## src/rtl/decoder38_seq.sv

```systemverilog
// Sequenced 3-to-8 decoder. Codes arrive over valid/ready into a small FIFO
// and are replayed as one-hot words, each held for HOLD cycles while en is
// high. Dropping en aborts the word being driven but leaves the queue intact.
module decoder38_seq #(
    parameter int DEPTH = 4,
    parameter int HOLD  = 1
) (
    input  logic                     clk,
    input  logic                     rst,
    input  logic                     en,
    input  logic                     in_valid,
    input  logic [2:0]               in,
    output logic                     in_ready,
    output logic [7:0]               out,
    output logic                     out_valid,
    output logic [$clog2(DEPTH):0]   count,
    output logic                     busy
);

    localparam int AW = $clog2(DEPTH);
    localparam int HW = (HOLD > 1) ? $clog2(HOLD) : 1;
    localparam logic [HW-1:0] HOLD_LAST = HW'(HOLD - 1);
    localparam logic [AW:0]   FULL      = (AW + 1)'(DEPTH);

    typedef enum logic {IDLE, DRIVE} state_t;

    state_t          state, state_nxt;
    logic [2:0]      mem [DEPTH];
    logic [AW-1:0]   wr_ptr, rd_ptr;
    logic [HW-1:0]   hold_cnt, hold_nxt;
    logic [7:0]      out_nxt;
    logic            out_valid_nxt;
    logic            push, pop;
    logic [2:0]      head;

    // Ready comes only from the registered occupancy, so a full FIFO refuses
    // a push even when the FSM pops in the same cycle.
    assign in_ready = (count != FULL);
    assign push     = in_valid && in_ready;
    assign head     = mem[rd_ptr];
    assign busy     = out_valid | (count != '0);

    // Storage array; contents need no reset since count gates every read.
    always_ff @(posedge clk) begin
        if (push) mem[wr_ptr] <= in;
    end

    // Pointer and occupancy bookkeeping; pointers wrap naturally at DEPTH.
    always_ff @(posedge clk) begin
        if (rst) begin
            wr_ptr <= '0;
            rd_ptr <= '0;
            count  <= '0;
        end else begin
            if (push) wr_ptr <= wr_ptr + 1'b1;
            if (pop)  rd_ptr <= rd_ptr + 1'b1;
            case ({push, pop})
                2'b10:   count <= count + 1'b1;
                2'b01:   count <= count - 1'b1;
                default: count <= count;
            endcase
        end
    end

    // Output FSM next-state: load a word from IDLE, hold it, then either
    // chain straight into the next queued code or fall back to IDLE.
    always_comb begin
        state_nxt     = state;
        hold_nxt      = hold_cnt;
        out_nxt       = out;
        out_valid_nxt = out_valid;
        pop           = 1'b0;
        case (state)
            IDLE: begin
                out_nxt       = 8'h00;
                out_valid_nxt = 1'b0;
                if (en && count != '0) begin
                    pop           = 1'b1;
                    out_nxt       = 8'b1 << head;
                    out_valid_nxt = 1'b1;
                    hold_nxt      = HOLD_LAST;
                    state_nxt     = DRIVE;
                end
            end
            DRIVE: begin
                if (!en) begin
                    out_nxt       = 8'h00;
                    out_valid_nxt = 1'b0;
                    hold_nxt      = '0;
                    state_nxt     = IDLE;
                end else if (hold_cnt != '0) begin
                    hold_nxt = hold_cnt - 1'b1;
                end else if (count != '0) begin
                    pop      = 1'b1;
                    out_nxt  = 8'b1 << head;
                    hold_nxt = HOLD_LAST;
                end else begin
                    out_nxt       = 8'h00;
                    out_valid_nxt = 1'b0;
                    state_nxt     = IDLE;
                end
            end
            default: begin
                out_nxt       = 8'h00;
                out_valid_nxt = 1'b0;
                hold_nxt      = '0;
                state_nxt     = IDLE;
            end
        endcase
    end

    // Output FSM registers; out is registered so it never glitches.
    always_ff @(posedge clk) begin
        if (rst) begin
            state     <= IDLE;
            hold_cnt  <= '0;
            out       <= 8'h00;
            out_valid <= 1'b0;
        end else begin
            state     <= state_nxt;
            hold_cnt  <= hold_nxt;
            out       <= out_nxt;
            out_valid <= out_valid_nxt;
        end
    end

endmodule
```

## config.mk

```make
export PLATFORM = asap7
export DESIGN_NAME = decoder38_seq
export DESIGN_NICKNAME = d
export VERILOG_FILES = /design/src/rtl/decoder38_seq.sv
export SDC_FILE = /design/constraint.sdc
export NUM_CORES = 1
export LEC_CHECK = 0
export BUFFER_PORTS_ARGS = -buffer_cell BUFx2_ASAP7_75t_R
export CORE_AREA = 1.5 1.5 7.6 7.8
export CORNER = TC
export DETAILED_ROUTE_END_ITERATION = 6
export DIE_AREA = 0 0 9.1 9.3
export GPL_TIMING_DRIVEN = 0
export PLACE_DENSITY_LB_ADDON = 0.08
export SYNTH_ARGS = -nofsm -noshare
export SYNTH_HDL_FRONTEND = slang
export SYNTH_SLANG_ARGS = --single-unit
```

## constraint.sdc

```tcl
# times in ps, capacitances in fF
create_clock -name clk -period 375 [get_ports clk]
set_clock_uncertainty 15 [all_clocks]
set_input_delay 75 -clock clk [delete_from_list [all_inputs] [get_ports clk]]
set_output_delay 75 -clock clk [all_outputs]
set_load 0.5 [all_outputs]
```

==> run metrics <==
outcome=complete, no violations; P&R area growth vs syn=17.48%; CTS HTree Levels=2; nature of the critical path endpoint=output pin; Initial Utilization=0.5455; first-pass GRT wire length=501 microns; CP startpoint kind=flop; Peak Freq=~3300 MHz; Main synth FF type=DFFHQNx1_ASAP7_75t_R; Synth Warn #=1; remaining number of nets flagged by the antenna check after routing=0; normalized max-slew margin=0.8148; HPWL reported at the end of detailed placement=between 200 and 250 microns; count of distinct cell types in the synthesized netlist=21; std cell rows=22; share of layout cells above drive strength 1=0.3352; Leak=19.98 nW; Clk Latency, worst-skew pair=between 40 and 50 ps; Detailed Route Iter0 Violations=23; footprint of the multi-input gates=just under 9 sq um; path category of the worst min-delay check=in2reg; 1st-pass router iterations=3; TritonCTS buffer count=5; post-CTS resize count=0; max-cap viol count=0; critical path data arrival time=around 210 ps; peak supply drop=3.333 mV; die width=roughly 9 microns; Place WS=about 110 ps; total of hold buffers inserted after clock tree synthesis=0; cell with the most instances after synthesis=DFFHQNx1_ASAP7_75t_R; sequential share of the synthesized area=0.4613; number of sinks handled by clock tree synthesis=31; final layout net count=189; detailed-route via count=about 1300; kind of critical path=reg2out; root buf cell=BUFx2_ASAP7_75t_R; worst-case setup margin in the final layout=70.17 ps; area taken by flip-flops and latches=roughly 9 sq um; die area=84.63 sq um; FF-to-FF setup slack=between 100 and 150 ps; cell type with the highest aggregate area in the netlist=DFFHQNx1_ASAP7_75t_R; vertical extent of the die=approximately 9.3 microns; area fraction of the dominant cell type after synthesis=0.4613; DRC viols=0; Net Count, Synth=162; setup violation total in the final timing report=0; post-synthesis cell count=155; sum of overflow across all layers after global routing=0; fraction of registers with async set or reset after synthesis=0; num ports=21; largest net degree at the start of global routing=11; antenna diode count=0; number of port buffers=20; setup repair after global routing missed its margin=no; total power draw=~0.00024 W; largest incremental delay on the critical path=around 77 ps; Placed Area=22.34 sq um; minimum clock period=between 300 and 400 ps; most frequent cells after synthesis=DFFHQNx1_ASAP7_75t_R (31), INVx1_ASAP7_75t_R (27), AO21x1_ASAP7_75t_R (17); Placer Congestion=between 0.4 and 0.5; Filler Cells Inserted=201; number of max-slew violations in the final report=0; transition time of the tightest slew-check pin=around 59 ps; Post-Layout Inst Area=23.02 sq um; total length of routed wires=292 microns; Post-Syn Area per Cell=about 0.13 sq um; DR WL/cell=1.292 microns; final core area utilization=0.6408; register clock-pin slew on the reported worst setup and hold paths=between 20 and 30 ps; cell with the largest stage delay on the worst path=DFFHQNx1_ASAP7_75t_R; CTS tree=done; total setup buffers inserted after CTS=0; ranking of synthesized cells by area=DFFHQNx1_ASAP7_75t_R (46%), AO21x1_ASAP7_75t_R (7.6%), AND3x1_ASAP7_75t_R (6.7%), INVx1_ASAP7_75t_R (6.0%), OA211x2_ASAP7_75t_R (4.8%); clock tree buffer depth=2; Critical Path, Cell by Cell=NAND2x1, OR2x2, BUFx2; total global routing track utilization=0.04597; core region area=approximately 36 sq um; required time of the critical path=approximately 290 ps; via count of the first global-routing pass=1249; final worst path period share=0.8129; power per standard cell area=just over 10000 nW/um^2; Vias per Instance=approximately 5.6; highest net fanout along the worst path=7; number of failing hold endpoints at the final stage=0; Syn Std Cell Area=a little under 20 sq um; final-layout setup total negative slack=0 ps; Synth Register Bits=31
power breakdown:
part           switching, W  internal, W  leakage [nW]   total, W
Combinational     0.0000237    0.0000254          12.2  0.0000492
Sequential       0.00000866     0.000119          6.95   0.000127
Clock             0.0000310    0.0000295         0.784  0.0000605
flip-flops by register name, summed over array words and instances, names as in the netlist, named ones only:
| name | count |
|---|---|
| mem | 12 |
| out | 8 |
| count | 3 |
| rd_ptr | 2 |
| wr_ptr | 2 |
| out_valid | 1 |
| state | 1 |
per-stage QoR:
step	hold slack, ps	std cells
3_5_place_dp	43.67	219
3_3_place_gp	42.60	219
6_report	26.53	226
4_1_cts	25.89	226
2_1_floorplan	41.61	155
5_1_grt	24.89	226
placed cells by master (no fill, tap or decap):
| cell | n |
|---|---|
| AND3x1_ASAP7_75t_R | 15 |
| INVx3_ASAP7_75t_R | 1 |
| DFFHQNx1_ASAP7_75t_R | 31 |
| BUFx4f_ASAP7_75t_R | 3 |
| NOR3x1_ASAP7_75t_R | 1 |
| INVx1_ASAP7_75t_R | 27 |
| AND3x2_ASAP7_75t_R | 5 |
| OR3x1_ASAP7_75t_R | 3 |
| OA211x2_ASAP7_75t_R | 8 |
| NOR2x1_ASAP7_75t_R | 9 |
| OR2x2_ASAP7_75t_R | 1 |
| BUFx2_ASAP7_75t_R | 29 |
| AND2x2_ASAP7_75t_R | 4 |
| OAI21x1_ASAP7_75t_R | 3 |
| NAND2x1_ASAP7_75t_R | 10 |
| BUFx10_ASAP7_75t_R | 1 |
| OR4x1_ASAP7_75t_R | 1 |
| XNOR2x2_ASAP7_75t_R | 1 |
| AO21x1_ASAP7_75t_R | 17 |
| OA21x2_ASAP7_75t_R | 6 |
| AOI21x1_ASAP7_75t_R | 4 |
| XOR2x2_ASAP7_75t_R | 2 |
kinds of logic (layout without fill, tap and decap cells):
kind of cell           after synthesis  count (layout)  share of synthesized area
AO/OA/AOI/OAI                       38              38                     0.1964
XOR/XNOR                             3               3                    0.02455
AND/OR/NAND/NOR                     49              49                     0.2269
flip-flops                          31              31                     0.4613
buffers and inverters               34              61                    0.09077
path summary, 6_finish.rpt:
kind         cells after the start             startpoint                     end
max                              3  count[0]$_SDFFE_PP0P_                in_ready
min                              2                    rst   count[1]$_SDFFE_PP0P_
max reg2reg                      5  count[0]$_SDFFE_PP0P_       out[7]$_SDFF_PP0_
min reg2reg                      1       state$_SDFF_PP0_  out_valid$_SDFFE_PP0P_
critical path: cells and delay by family, from the launching register on:
family | cells | cell delay (ps)
buf+inv | 1 | 17
flops | 1 | 77
simple gates | 2 | 71
per-layer routing:
metal,wire length (microns),part of all wire,vias up,track usage
M7,0,0,-,0
M6,0,0,0,0
M5,11,0.038,0,0.02120
M4,24,0.082,17,0.02048
M3,135,0.46,55,0.08818
M2,120,0.41,629,0.09520
M1,-,-,555,-
cell type report:
class / instances / share of cell area
sequential: 31 / 0.3927
timing repair buffer: 20 / 0.06333
inverter: 28 / 0.05446
multi-input combinational: 90 / 0.3813
clock buffer: 7 / 0.02977
tap: 44 / 0.05573
buffer: 6 / 0.02280
Note: power is estimated with default switching activity, not from simulation.
